$ cat src/rtl/lane_pkg.sv
// Shared types for the single-lane driveway arbiter.
// Build option: LANE_STATS_EN (see lane_arbiter.sv).
package lane_pkg;

    typedef enum logic [1:0] {IDLE, GRANT_IN, GRANT_OUT, GUARD} lane_state_t;
    typedef enum logic {DIR_IN, DIR_OUT} lane_dir_t;

    // The shared timer must be able to hold both the grant and the guard limits.
    function automatic int lane_max(input int a, input int b);
        return (a > b) ? a : b;
    endfunction

endpackage

$ cat src/rtl/lane_arbiter_if.sv
// Sensor, gate-light and status signals of the lane arbiter.
// Build option: LANE_STATS_EN adds the per-direction passage counters.
interface lane_arbiter_if;
    logic       in_req;
    logic       out_req;
    logic       enter;
    logic       exit;
    logic       full;
    logic       clear;
    logic       in_grant;
    logic       out_grant;
    logic       busy;
    logic       timeout;
    logic       wrong_dir;
`ifdef LANE_STATS_EN
    logic [7:0] in_served;
    logic [7:0] out_served;

    modport master (
        output in_req, out_req, enter, exit, full, clear,
        input  in_grant, out_grant, busy, timeout, wrong_dir, in_served, out_served
    );
    modport slave (
        input  in_req, out_req, enter, exit, full, clear,
        output in_grant, out_grant, busy, timeout, wrong_dir, in_served, out_served
    );
`else
    modport master (
        output in_req, out_req, enter, exit, full, clear,
        input  in_grant, out_grant, busy, timeout, wrong_dir
    );
    modport slave (
        input  in_req, out_req, enter, exit, full, clear,
        output in_grant, out_grant, busy, timeout, wrong_dir
    );
`endif
endinterface

$ cat src/rtl/lane_timer.sv
// Saturating up-counter with synchronous clear and terminal-count compare.
module lane_timer #(
    parameter int WIDTH = 4
) (
    input  logic             clk,
    input  logic             reset,
    input  logic             clr,
    input  logic             en,
    input  logic [WIDTH-1:0] tc_val,
    output logic             tc
);

    logic [WIDTH-1:0] count;

    // Count while enabled; hold at all-ones so the value never wraps.
    always_ff @(posedge clk or negedge reset) begin
        if (!reset) begin
            count <= '0;
        end else if (clr) begin
            count <= '0;
        end else if (en && (count != '1)) begin
            count <= count + 1'b1;
        end
    end

    assign tc = (count == tc_val);

endmodule

$ cat src/rtl/lane_arbiter.sv
// Grants the shared driveway lane to entry or exit traffic, one direction
// at a time, with passage/timeout release and a guard gap between grants.
// Build option: LANE_STATS_EN adds saturating in_served/out_served counters.
//
// state     | meaning
// IDLE      | no grant, waiting for an eligible request
// GRANT_IN  | entry light green, waiting for enter pulse or timeout
// GRANT_OUT | exit light green, waiting for exit pulse or timeout
// GUARD     | both lights red for GUARD cycles before re-arbitrating
module lane_arbiter
    import lane_pkg::*;
#(
    parameter int TIMEOUT = 50,
    parameter int GUARD   = 2
) (
    input  logic           clk,
    input  logic           reset,
    lane_arbiter_if.slave  bus
);

    localparam lane_state_t S_IDLE      = lane_pkg::IDLE;
    localparam lane_state_t S_GRANT_IN  = lane_pkg::GRANT_IN;
    localparam lane_state_t S_GRANT_OUT = lane_pkg::GRANT_OUT;
    localparam lane_state_t S_GUARD     = lane_pkg::GUARD;

    localparam int             TW    = $clog2(lane_max(TIMEOUT, GUARD) + 1);
    localparam logic [TW-1:0]  TO_TC = TW'(TIMEOUT - 1);
    localparam logic [TW-1:0]  GD_TC = TW'(GUARD - 1);

    lane_state_t   state;
    lane_state_t   next_state;
    lane_state_t   pick;
    lane_dir_t     last_served;
    logic          in_elig;
    logic          out_elig;
    logic          match;
    logic          expire;
    logic          opposite;
    logic          t_clr;
    logic          t_en;
    logic          t_tc;
    logic [TW-1:0] t_tc_val;

    assign in_elig  = bus.in_req  & ~bus.full;
    assign out_elig = bus.out_req & ~bus.clear;

    // Round-robin choice among eligible directions; ties go against last_served.
    always_comb begin
        pick = S_IDLE;
        if (in_elig && out_elig) begin
            pick = (last_served == DIR_OUT) ? S_GRANT_IN : S_GRANT_OUT;
        end else if (in_elig) begin
            pick = S_GRANT_IN;
        end else if (out_elig) begin
            pick = S_GRANT_OUT;
        end
    end

    // Release conditions during a grant; a passage pulse beats an expiring timer.
    always_comb begin
        match    = 1'b0;
        opposite = 1'b0;
        if (state == S_GRANT_IN) begin
            match    = bus.enter;
            opposite = bus.exit;
        end else if (state == S_GRANT_OUT) begin
            match    = bus.exit;
            opposite = bus.enter;
        end
        expire = ((state == S_GRANT_IN) || (state == S_GRANT_OUT)) && t_tc && !match;
    end

    // Next-state decode; the guard exit arbitrates directly so back-to-back
    // grants are separated by exactly GUARD dark cycles.
    always_comb begin
        next_state = state;
        case (state)
            S_IDLE:      next_state = pick;
            S_GRANT_IN,
            S_GRANT_OUT: if (match || t_tc) next_state = S_GUARD;
            S_GUARD:     if (t_tc) next_state = pick;
            default:     next_state = S_IDLE;
        endcase
    end

    assign t_clr    = (next_state != state);
    assign t_en     = (state != S_IDLE);
    assign t_tc_val = (state == S_GUARD) ? GD_TC : TO_TC;

    lane_timer #(.WIDTH(TW)) u_timer (
        .clk    (clk),
        .reset  (reset),
        .clr    (t_clr),
        .en     (t_en),
        .tc_val (t_tc_val),
        .tc     (t_tc)
    );

    // State, fairness pointer and registered outputs decoded from next state.
    always_ff @(posedge clk or negedge reset) begin
        if (!reset) begin
            state         <= S_IDLE;
            last_served   <= DIR_OUT;
            bus.in_grant  <= 1'b0;
            bus.out_grant <= 1'b0;
            bus.busy      <= 1'b0;
            bus.timeout   <= 1'b0;
            bus.wrong_dir <= 1'b0;
        end else begin
            state         <= next_state;
            bus.in_grant  <= (next_state == S_GRANT_IN);
            bus.out_grant <= (next_state == S_GRANT_OUT);
            bus.busy      <= (next_state != S_IDLE);
            bus.timeout   <= expire;
            bus.wrong_dir <= opposite;
            if ((state == S_GRANT_IN) && (next_state == S_GUARD)) begin
                last_served <= DIR_IN;
            end else if ((state == S_GRANT_OUT) && (next_state == S_GUARD)) begin
                last_served <= DIR_OUT;
            end
        end
    end

`ifdef LANE_STATS_EN
    // Completed passages per direction, saturating; timeouts are not counted.
    always_ff @(posedge clk or negedge reset) begin
        if (!reset) begin
            bus.in_served  <= '0;
            bus.out_served <= '0;
        end else begin
            if ((state == S_GRANT_IN) && bus.enter && (bus.in_served != 8'hFF)) begin
                bus.in_served <= bus.in_served + 8'd1;
            end
            if ((state == S_GRANT_OUT) && bus.exit && (bus.out_served != 8'hFF)) begin
                bus.out_served <= bus.out_served + 8'd1;
            end
        end
    end
`else
    // Statistics counters are not built in this configuration.
`endif

endmodule

$ cat src/flat_wrapper.sv
// flat-port wrapper written by rule: the top's interface ports become plain ports
module lane_arbiter_flat import lane_pkg::*;
#(
    parameter int TIMEOUT = 50,
    parameter int GUARD   = 2
)
  (clk, reset, bus_in_req, bus_out_req, bus_enter, bus_exit, bus_full, bus_clear, bus_in_grant, bus_out_grant, bus_busy, bus_timeout, bus_wrong_dir);
  lane_arbiter_if bus_i ();
  input  logic clk;
  input  logic reset;
  input wire logic [$bits(bus_i.in_req)-1:0] bus_in_req;
  input wire logic [$bits(bus_i.out_req)-1:0] bus_out_req;
  input wire logic [$bits(bus_i.enter)-1:0] bus_enter;
  input wire logic [$bits(bus_i.exit)-1:0] bus_exit;
  input wire logic [$bits(bus_i.full)-1:0] bus_full;
  input wire logic [$bits(bus_i.clear)-1:0] bus_clear;
  output wire logic [$bits(bus_i.in_grant)-1:0] bus_in_grant;
  output wire logic [$bits(bus_i.out_grant)-1:0] bus_out_grant;
  output wire logic [$bits(bus_i.busy)-1:0] bus_busy;
  output wire logic [$bits(bus_i.timeout)-1:0] bus_timeout;
  output wire logic [$bits(bus_i.wrong_dir)-1:0] bus_wrong_dir;
  assign bus_i.in_req = bus_in_req;
  assign bus_i.out_req = bus_out_req;
  assign bus_i.enter = bus_enter;
  assign bus_i.exit = bus_exit;
  assign bus_i.full = bus_full;
  assign bus_i.clear = bus_clear;
  assign bus_in_grant = bus_i.in_grant;
  assign bus_out_grant = bus_i.out_grant;
  assign bus_busy = bus_i.busy;
  assign bus_timeout = bus_i.timeout;
  assign bus_wrong_dir = bus_i.wrong_dir;
  lane_arbiter #(.TIMEOUT(TIMEOUT), .GUARD(GUARD)) u_core (.clk(clk), .reset(reset), .bus(bus_i));
endmodule
$ cat config.mk
export PLATFORM = asap7
export DESIGN_NAME = lane_arbiter_flat
export DESIGN_NICKNAME = d
export VERILOG_FILES = /design/src/rtl/lane_pkg.sv /design/src/rtl/lane_arbiter_if.sv /design/src/rtl/lane_timer.sv /design/src/rtl/lane_arbiter.sv /design/src/flat_wrapper.sv
export SDC_FILE = /design/constraint.sdc
export NUM_CORES = 1
export LEC_CHECK = 0
export ABC_CLOCK_PERIOD_IN_PS = 272
export BUFFER_PORTS_ARGS = -buffer_cell BUFx2_ASAP7_75t_R
export CELL_PAD_IN_SITES_DETAIL_PLACEMENT = 2
export CELL_PAD_IN_SITES_GLOBAL_PLACEMENT = 2
export CORE_MARGIN = 2
export CORE_UTILIZATION = 40
export CORNER = BC
export CTS_CLUSTER_DIAMETER = 5
export DETAILED_ROUTE_END_ITERATION = 10
export GPL_TIMING_DRIVEN = 0
export PLACE_DENSITY = 0.95
export SETUP_SLACK_MARGIN = 10.0
export SLEW_MARGIN = 20
export SYNTH_ARGS = -nofsm -noshare
export SYNTH_HDL_FRONTEND = slang
export SYNTH_SLANG_ARGS = --single-unit
$ cat constraint.sdc
# times in ps, capacitances in fF
create_clock -name clk -period 272 [get_ports clk]
set_input_delay 54.4 -clock clk [delete_from_list [all_inputs] [get_ports clk]]
set_output_delay 54.4 -clock clk [all_outputs]
set_load 10 [all_outputs]
==> tab_implementation.tex, run 1 <==
\begin{tabular}{lr}
\hline
Metric & Value \\
\hline
\multicolumn{2}{l}{\textbf{Die}} \\
\quad Die Y & 9.59 µm \\
\quad Row count & 20 \\
\quad Floorplan die width & 9.59 µm \\
\quad Starting density of the core & 42.0\% \\
\quad I/O pins & 13 \\
\quad Floorplan die area & 91.9 µm² \\
\quad Standard cell core area & 29.7 µm² \\
\multicolumn{2}{l}{\textbf{Setup path}} \\
\quad Endpoint arrival time on the critical path & 228 ps \\
\quad Cell-by-cell trace of the critical path & BUFx3, NAND2x1, NAND3x1, OR4x2, XOR2x2, AND3x2 \\
\quad Kind of start point of the critical path & flip-flop \\
\quad Type of the worst setup path & flip-flop to flip-flop \\
\quad Crit-path slowest cell & DFFASRHQNx1\_ASAP7\_75t\_R \\
\quad Maximum fanout along the worst path & 10 \\
\quad Crit. Startpoint & u\_core.state[0] \\
\quad FF-to-FF Start & u\_core.state[0] \\
\quad Nature of the critical path endpoint & flip-flop \\
\quad Critical Path RT & 292 ps \\
\quad Largest incremental delay on the critical path & 45 ps \\
\multicolumn{2}{l}{\textbf{Global routing}} \\
\quad Global-route wire length before repair & 439 µm \\
\quad Total GRT Usage & 3.82\% \\
\quad Via count of the first global-routing pass & 950 \\
\quad Maximum number of pins on one net before global-route repair & 15 \\
\quad Overall overflow remaining after global route & 0 \\
\multicolumn{2}{l}{\textbf{Detailed routing}} \\
\quad Number of nets with antenna violations after routing & 0 \\
\quad Mean number of vias per cell & 5.69 \\
\quad Via total after detailed routing & 911 \\
\quad Post-route DRC & 0 \\
\quad Final Routed Wirelength & 265 µm \\
\quad Average wire per cell in the routed design & 1.66 µm \\
\quad Length of the first detailed-routing pass in iterations & 2 \\
\quad First-iteration detailed-routing DRC count & 14 \\
\multicolumn{2}{l}{\textbf{STA}} \\
\quad Share of the clock period used by the worst path & 76.5\% \\
\quad RSZ-0062 raised after global routing & false \\
\quad Relative slew margins & 85.4\% \\
\quad Final TNS setup & 0 ps \\
\quad Number of setup violations in the final report & 0 \\
\quad Final worst-path setup slack & 64.1 ps \\
\quad FMAX & 4810 MHz \\
\quad Actual transition at the worst max-transition pin & 46.6 ps \\
\quad Final count of pins violating max slew & 0 \\
\quad Final min period & 208 ps \\
\quad Final hold slack & 25.4 ps \\
\quad Clock skew after layout & 2.05 ps \\
\quad Total count of hold-check failures in the final report & 0 \\
\multicolumn{2}{l}{\textbf{Final layout}} \\
\quad Share of layout cells above drive strength 1 & 30.0\% \\
\quad Post-route design area & 15.5 µm² \\
\quad Final Util & 52.1\% \\
\quad Sequential cell area & 5.31 µm² \\
\quad Layout net count & 129 \\
\quad Diode count & 0 \\
\quad Layout area overhead & 24.1\% \\
\quad Fill cell count & 233 \\
\quad Multi-input logic area & 6.12 µm² \\
\multicolumn{2}{l}{\textbf{Synthesis}} \\
\quad Sequential fraction of the synthesis area & 42.5\% \\
\quad Fraction of post-synthesis cell area in the top cell type by area & 42.5\% \\
\quad Post-synthesis cell area & 12.5 µm² \\
\quad Warnings, synthesis & 1 \\
\quad Average size of a mapped cell & 0.137 µm² \\
\quad Number of unique standard cell types used by synthesis & 33 \\
\quad Synth area leaders & DFFASRHQNx1\_ASAP7\_75t\_R (43\%), INVx1\_ASAP7\_75t\_R (5.6\%), AND3x1\_ASAP7\_75t\_R (4.9\%), NAND2x1\_ASAP7\_75t\_R (4.9\%), OR3x1\_ASAP7\_75t\_R (4.2\%) \\
\quad \#FFs+latches synth & 14 \\
\quad Gate Count Post-Synth & 91 \\
\quad Leading area contributor after synthesis & DFFASRHQNx1\_ASAP7\_75t\_R \\
\multicolumn{2}{l}{\textbf{Power}} \\
\quad Share of total power in combinational logic & 58.8\% \\
\quad Sequential share of power & 28.2\% \\
\quad Leakage & 7.54 nW \\
\quad Internal cell power & 0.243 mW \\
\quad Sw power & 0.188 mW \\
\quad Power per standard cell area & 27800 nW/µm² \\
\quad IR Drop Worst-Case VDD & 0.0112 V \\
\quad Part of the total power dissipated in the clock network & 13.0\% \\
\quad Switching power share of the total & 43.7\% \\
\multicolumn{2}{l}{\textbf{Job}} \\
\quad Reported max-cap violation count & 0 \\
\multicolumn{2}{l}{\textbf{Clock tree}} \\
\quad Master cell of the clock root buffer & BUFx2\_ASAP7\_75t\_R \\
\quad Number of H-tree branching levels & 1 \\
\quad Clock input transition at the sequential cells of the worst setup and hold paths & 19 ps \\
\quad Number of buffers added to fix hold violations after cts & 0 \\
\quad CTS tree & built \\
\quad Clock sink count & 14 \\
\quad Maximum count of clock buffers along a single path & 2 \\
\quad Number of setup buffers added after CTS & 0 \\
\quad Clock insertion delay at the later pin of the skew report & 31 ps \\
\quad Post-cts repair resize count & 0 \\
\quad Num CTS Buffers & 3 \\
\multicolumn{2}{l}{\textbf{Min path}} \\
\quad Hold Path Class & primary input to async pin \\
\multicolumn{2}{l}{\textbf{Run status}} \\
\quad Result of the run & finished, final reports clean \\
\multicolumn{2}{l}{\textbf{Place}} \\
\quad Placed cell area & 15.1 µm² \\
\quad Worst setup timing slack at the placement stage & 66.1 ps \\
\quad Detailed Place HPWL & 215 µm \\
\quad Port Buffer Count & 12 \\
\quad Weighted congestion at the end of routability-driven global placement & 0.467 \\
\hline
\end{tabular}
==> path summary, 6_finish.rpt <==
kind                       depth (start not counted)                      end  slack, ps
setup reg to reg                                   6  u_core.u_timer.count[4]         64
hold reg to reg                                    1       u_core.last_served         42
hold / removal                                     1          u_core.bus.busy         25
setup / recovery                                   6  u_core.u_timer.count[4]         64
min in group clk                                   2     u_core.bus.wrong_dir         37
max in group asynchronous                          1       u_core.last_served        219
==> layout make-up <==
| class | instances | area share, % |
|---|---|---|
| sequential | 14 | 34.3 |
| buffer | 2 | 1.51 |
| tap | 40 | 7.53 |
| timing repair buffer | 12 | 5.65 |
| tie | 14 | 3.95 |
| inverter | 17 | 4.99 |
| multi-input combinational | 57 | 39.5 |
| clock buffer | 4 | 2.54 |
==> routing by layer <==
metal,vias up,global-route usage [%],wire (µm)
M7,-,0,0
M6,0,0,0
M5,0,2.37,16
M4,10,1.13,17
M3,31,8.22,138
M2,517,6.87,92
M1,353,-,-
==> synth_stat cells <==
cell type                 n
AND2x2_ASAP7_75t_R        3
AND3x1_ASAP7_75t_R        7
AND3x2_ASAP7_75t_R        1
AND4x1_ASAP7_75t_R        2
AND4x2_ASAP7_75t_R        1
AO21x1_ASAP7_75t_R        2
AO21x2_ASAP7_75t_R        2
AO221x1_ASAP7_75t_R       1
AO221x2_ASAP7_75t_R       1
AO32x1_ASAP7_75t_R        1
AOI21x1_ASAP7_75t_R       4
BUFx3_ASAP7_75t_R         1
BUFx6f_ASAP7_75t_R        1
DFFASRHQNx1_ASAP7_75t_R  14
INVx1_ASAP7_75t_R        16
INVx3_ASAP7_75t_R         1
NAND2x1_ASAP7_75t_R       7
NAND3x1_ASAP7_75t_R       2
NOR2x1_ASAP7_75t_R        1
OA21x2_ASAP7_75t_R        2
OA22x2_ASAP7_75t_R        1
OAI21x1_ASAP7_75t_R       2
OR2x2_ASAP7_75t_R         1
OR2x6_ASAP7_75t_R         1
OR3x1_ASAP7_75t_R         6
OR3x2_ASAP7_75t_R         1
OR4x1_ASAP7_75t_R         1
OR4x2_ASAP7_75t_R         1
OR5x1_ASAP7_75t_R         3
TIEHIx1_ASAP7_75t_R       1
XNOR2x2_ASAP7_75t_R       1
XOR2x1_ASAP7_75t_R        1
XOR2x2_ASAP7_75t_R        1
==> power by group through the flow <==
stage	logic [mW]	clock network (mW)	registers, mW
floorplan	0.220	0	0.121
global placement	0.249	0	0.123
detailed placement	0.253	0	0.124
CTS	0.255	0.0574	0.122
global route	0.263	0.0601	0.123
finish	0.253	0.0562	0.121
==> kinds of logic (layout without fill, tap and decap cells) <==
logic type	count (synthesis)	count (layout)	synth area share [%]
DFF	14	14	42.5
buffers and inverters	19	35	8.06
xor gates and xnor gates	3	3	3.97
other	1	14	0.350
AOI/OAI and AO/OA	16	16	14.8
and+or+nand+nor	38	38	30.3
==> layout by cell type, fill, tap and decap left out, drive strengths merged <==
cell type / count
AND2: 3
AND3: 8
AND4: 3
AO21: 4
AO221: 2
AO32: 1
AOI21: 4
BUF: 18
DFFASRHQN: 14
INV: 17
NAND2: 7
NAND3: 2
NOR2: 1
OA21: 2
OA22: 1
OAI21: 2
OR2: 2
OR3: 7
OR4: 2
OR5: 3
TIEHI: 14
XNOR2: 1
XOR2: 2
==> sequential cells by signal (all words and copies together), names as in the netlist <==
| signal | count |
|---|---|
| u_core.state | 2 |
| u_core.last_served | 1 |
| u_core.u_timer.count | 6 |
| u_core.bus.in_grant | 1 |
| u_core.bus.out_grant | 1 |
| u_core.bus.busy | 1 |
| u_core.bus.wrong_dir | 1 |
| u_core.bus.timeout | 1 |
==> worst max-delay path, delay by kind of cell, from the launching register on <==
family | cells | cell delay [ps]
buffers and inverters | 1 | 23
flip-flops | 1 | 45
XOR/XNOR | 1 | 26
AND/OR/NAND/NOR | 4 | 101
==> metrics by stage <==
stage	std cells	total power, mW
floorplan	104	0.341
global placement	156	0.372
detailed placement	156	0.377
CTS	160	0.434
global route	160	0.446
finish	160	0.431
(Power assumes the default switching activity.)
==> run 2: changes to the inputs <==
ABC_AREA = 1   (was default)
ABC_CLOCK_PERIOD_IN_PS = 186   (was 272)
CORE_UTILIZATION = 34   (was 40)
PLACE_DENSITY = 0.88   (was 0.95)
clock period = 186 ps   (was 272 ps; I/O delays follow)
==> run 2 against run 1 <==
Net effect: the flow now finishes with violations (negative setup slack); non-clock buffer count grew 3; first-iteration DRC count is 7.1% higher; cell area is 21% higher; critical path depth up 3; sequential power increased by 35%; largest power group unchanged.
==> tab_implementation.tex, run 2 <==
\begin{tabular}{lr}
\hline
Metric & Value \\
\hline
\multicolumn{2}{l}{\textbf{Final layout}} \\
\quad Layout area overhead & 24.7\% \\
\quad Layout net count & 156 \\
\quad Number of cells in the finished layout apart from fillers & 195 \\
\quad Registers with the most flip-flops & u\_core.u\_timer.count x6, u\_core.state x2 \\
\quad Highest-count cells in the layout ignoring fill and taps & INVx1\_ASAP7\_75t\_R (20), BUFx2\_ASAP7\_75t\_R (15) \\
\quad Largest register FFs & 6 \\
\quad Diode count & 0 \\
\quad Commonest non-fill, non-tap cell in the layout & INVx1\_ASAP7\_75t\_R \\
\quad Final Util & 43.9\% \\
\quad Share of layout cells above drive strength 1 & 28.6\% \\
\quad Post-route design area & 18.7 µm² \\
\quad Register with the most flip-flops & u\_core.u\_timer.count \\
\multicolumn{2}{l}{\textbf{Detailed routing}} \\
\quad Average wire per cell in the routed design & 1.44 µm \\
\quad First-iteration detailed-routing DRC count & 15 \\
\quad Via total after detailed routing & 972 \\
\quad Length of the first detailed-routing pass in iterations & 2 \\
\quad Post-route DRC & 0 \\
\quad Routed wl M4 & 19 µm \\
\quad Number of nets with antenna violations after routing & 0 \\
\quad WL M3 & 155 µm \\
\quad Total routed wire length on the M2 layer & 97 µm \\
\quad Uppermost layer routed & M5 \\
\quad Mean number of vias per cell & 4.98 \\
\quad Final Routed Wirelength & 280 µm \\
\multicolumn{2}{l}{\textbf{Global routing}} \\
\quad Total GRT Usage & 3.37\% \\
\quad Maximum number of pins on one net before global-route repair & 15 \\
\quad Via count of the first global-routing pass & 1049 \\
\quad Global-route wire length before repair & 495 µm \\
\quad Overall overflow remaining after global route & 0 \\
\multicolumn{2}{l}{\textbf{Clock tree}} \\
\quad Number of H-tree branching levels & 1 \\
\quad Clock sink count & 14 \\
\quad CTS tree & built \\
\quad Master cell of the clock root buffer & BUFx2\_ASAP7\_75t\_R \\
\quad Clock insertion delay at the later pin of the skew report & 31 ps \\
\quad Number of buffers added to fix hold violations after cts & 0 \\
\quad Clock input transition at the sequential cells of the worst setup and hold paths & 19 ps \\
\quad Num CTS Buffers & 3 \\
\quad Maximum count of clock buffers along a single path & 2 \\
\multicolumn{2}{l}{\textbf{STA}} \\
\quad Clock skew after layout & 2.48 ps \\
\quad Final worst-path setup slack & -11.4 ps \\
\quad FMAX & 5070 MHz \\
\quad Final count of pins violating max slew & 0 \\
\quad Final min period & 197 ps \\
\quad Share of the clock period used by the worst path & 106\% \\
\quad RSZ-0062 raised after global routing & true \\
\quad Actual transition at the worst max-transition pin & 45.8 ps \\
\quad Total count of hold-check failures in the final report & 0 \\
\quad Number of setup violations in the final report & 9 \\
\quad Relative slew margins & 85.7\% \\
\multicolumn{2}{l}{\textbf{Run status}} \\
\quad Result of the run & finished with violations \\
\quad Violated checks & negative setup slack \\
\multicolumn{2}{l}{\textbf{Place}} \\
\quad Placed cell area & 17.9 µm² \\
\quad Count of placed standard cells including taps & 187 \\
\quad Port Buffer Count & 12 \\
\quad Weighted congestion at the end of routability-driven global placement & 0.490 \\
\quad Worst setup timing slack at the placement stage & -22.2 ps \\
\quad Detailed Place HPWL & 232 µm \\
\multicolumn{2}{l}{\textbf{Min path}} \\
\quad Hold Path Class & primary input to async pin \\
\multicolumn{2}{l}{\textbf{Setup path}} \\
\quad Maximum fanout along the worst path & 6 \\
\quad Endpoint arrival time on the critical path & 215 ps \\
\quad Endpoint of the most critical setup path & u\_core.u\_timer.count[4] \\
\quad Critical Path RT & 203 ps \\
\quad Minimum setup slack among reg-to-reg paths & -11 ps \\
\quad Nature of the critical path endpoint & flip-flop \\
\quad Reg-to-reg endpoint & u\_core.u\_timer.count[4] \\
\quad Crit. Startpoint & u\_core.state[1] \\
\quad Worst r2r path cells & 9 \\
\quad FF-to-FF Start & u\_core.state[1] \\
\quad Type of the worst setup path & flip-flop to flip-flop \\
\quad Kind of start point of the critical path & flip-flop \\
\multicolumn{2}{l}{\textbf{Power}} \\
\quad Total power of the final layout & 0.791 mW \\
\quad Internal cell power & 0.375 mW \\
\quad Switching power share of the total & 52.6\% \\
\quad Share of total power in combinational logic & 69.1\% \\
\quad Sequential share of power & 20.7\% \\
\quad Part of the total power dissipated in the clock network & 10.3\% \\
\quad Leakage & 9.17 nW \\
\quad IR Drop Worst-Case VDD & 0.00712 V \\
\quad Sw power & 0.416 mW \\
\quad Power per standard cell area & 42300 nW/µm² \\
\multicolumn{2}{l}{\textbf{Synthesis}} \\
\quad Gate Count Post-Synth & 114 \\
\quad Most frequently used flop master after synthesis & DFFASRHQNx1\_ASAP7\_75t\_R \\
\quad Sequential fraction of the synthesis area & 35.3\% \\
\quad Most used standard cell by instance count after synthesis & INVx1\_ASAP7\_75t\_R \\
\quad Commonest cells in the netlist & INVx1\_ASAP7\_75t\_R (21), DFFASRHQNx1\_ASAP7\_75t\_R (14), NAND2x1\_ASAP7\_75t\_R (14), NOR2x1\_ASAP7\_75t\_R (14), AOI21x1\_ASAP7\_75t\_R (7) \\
\quad Async set or reset register ratio after synthesis & 100\% \\
\quad Number of unique standard cell types used by synthesis & 24 \\
\quad Fraction of post-synthesis cell area in the top cell type by area & 35.3\% \\
\quad Average size of a mapped cell & 0.132 µm² \\
\quad Post-synthesis cell area & 15.0 µm² \\
\quad Leading area contributor after synthesis & DFFASRHQNx1\_ASAP7\_75t\_R \\
\quad \#FFs+latches synth & 14 \\
\quad Warnings, synthesis & 1 \\
\quad Synth area leaders & DFFASRHQNx1\_ASAP7\_75t\_R (35\%), NAND2x1\_ASAP7\_75t\_R (8.2\%), NOR2x1\_ASAP7\_75t\_R (8.2\%), NOR3x1\_ASAP7\_75t\_R (6.4\%), INVx1\_ASAP7\_75t\_R (6.1\%) \\
\multicolumn{2}{l}{\textbf{Die}} \\
\quad Starting density of the core & 35.2\% \\
\quad Row count & 24 \\
\quad Standard cell core area & 42.7 µm² \\
\quad Floorplan die area & 113 µm² \\
\quad Die Y & 10.6 µm \\
\quad I/O pins & 13 \\
\quad Floorplan die width & 10.6 µm \\
\multicolumn{2}{l}{\textbf{Job}} \\
\quad Reported max-cap violation count & 0 \\
\hline
\end{tabular}
==> run 2: logic make-up after synthesis <==
group,synth area share [%]
flip-flops,35.3
AND/OR/NAND/NOR,35.8
XOR/XNOR,3.20
buffers and inverters,10.1
other,0.291
AO/OA/AOI/OAI,15.2
==> run 2: per-layer routing <==
metal / GRT usage, % / up-vias
M1: - / 400
M2: 6.50 / 537
M3: 7.59 / 29
M4: 0.860 / 6
M5: 1.22 / 0
M6: 0 / 0
M7: 0 / -
==> run 2: worst max-delay path, cell delays in order (launching register included) <==
cell and delay, ps:
DFFASRHQNx1_ASAP7_75t_R 45, BUFx12_ASAP7_75t_R 21, NOR2x2_ASAP7_75t_R 11, INVx2_ASAP7_75t_R 9, NOR2x1_ASAP7_75t_R 9, OAI21x1_ASAP7_75t_R 21
NAND3x1_ASAP7_75t_R 13, AOI21x1_ASAP7_75t_R 14, NOR2x2_ASAP7_75t_R 21, NOR3x1_ASAP7_75t_R 14
==> run 2: how the worst min path moves through the flow <==
stage	startpoint	end	cells past startpoint
2_1_floorplan	reset	u_core.last_served	0
3_3_place_gp	reset	u_core.u_timer.count[3]	1
3_5_place_dp	reset	u_core.u_timer.count[3]	1
4_1_cts	reset	u_core.u_timer.count[3]	1
5_1_grt	reset	u_core.u_timer.count[2]	1
6_report	reset	u_core.u_timer.count[5]	1
==> run 2: per-stage QoR <==
step	setup TNS, ps	hold WS, ps
5_1_grt	-170	7.69
3_5_place_dp	-170	41.8
6_report	-77.2	8.59
4_1_cts	-53.0	8.44
3_3_place_gp	-146	41.8
2_1_floorplan	-32.5	11.4
==> run 2: repair_timing <==
item,CTS,global route
pin swaps,8,7
setup buffers,3,1
gates resized for setup,1,2
endpoints found under the hold margin,0,0
setup endpoints to repair,12,11
==> run 2: cell type report <==
| class | instances | area [µm²] |
|---|---|---|
| sequential | 14 | 5.31 |
| timing repair buffer | 16 | 1.28 |
| fill | 291 | 24.0 |
| buffer | 1 | 0.233 |
| clock buffer | 4 | 0.394 |
| tie | 14 | 0.612 |
| multi-input combinational | 72 | 8.21 |
| tap | 48 | 1.40 |
| inverter | 26 | 1.28 |
==> run 2: power by group through the flow <==
stage / clock, mW / sequential (mW) / combinational (mW)
3_3_place_gp: 0 / 0.179 / 0.494
5_1_grt: 0.0864 / 0.166 / 0.573
2_1_floorplan: 0 / 0.175 / 0.450
4_1_cts: 0.0830 / 0.164 / 0.538
3_5_place_dp: 0 / 0.179 / 0.505
6_report: 0.0814 / 0.163 / 0.546
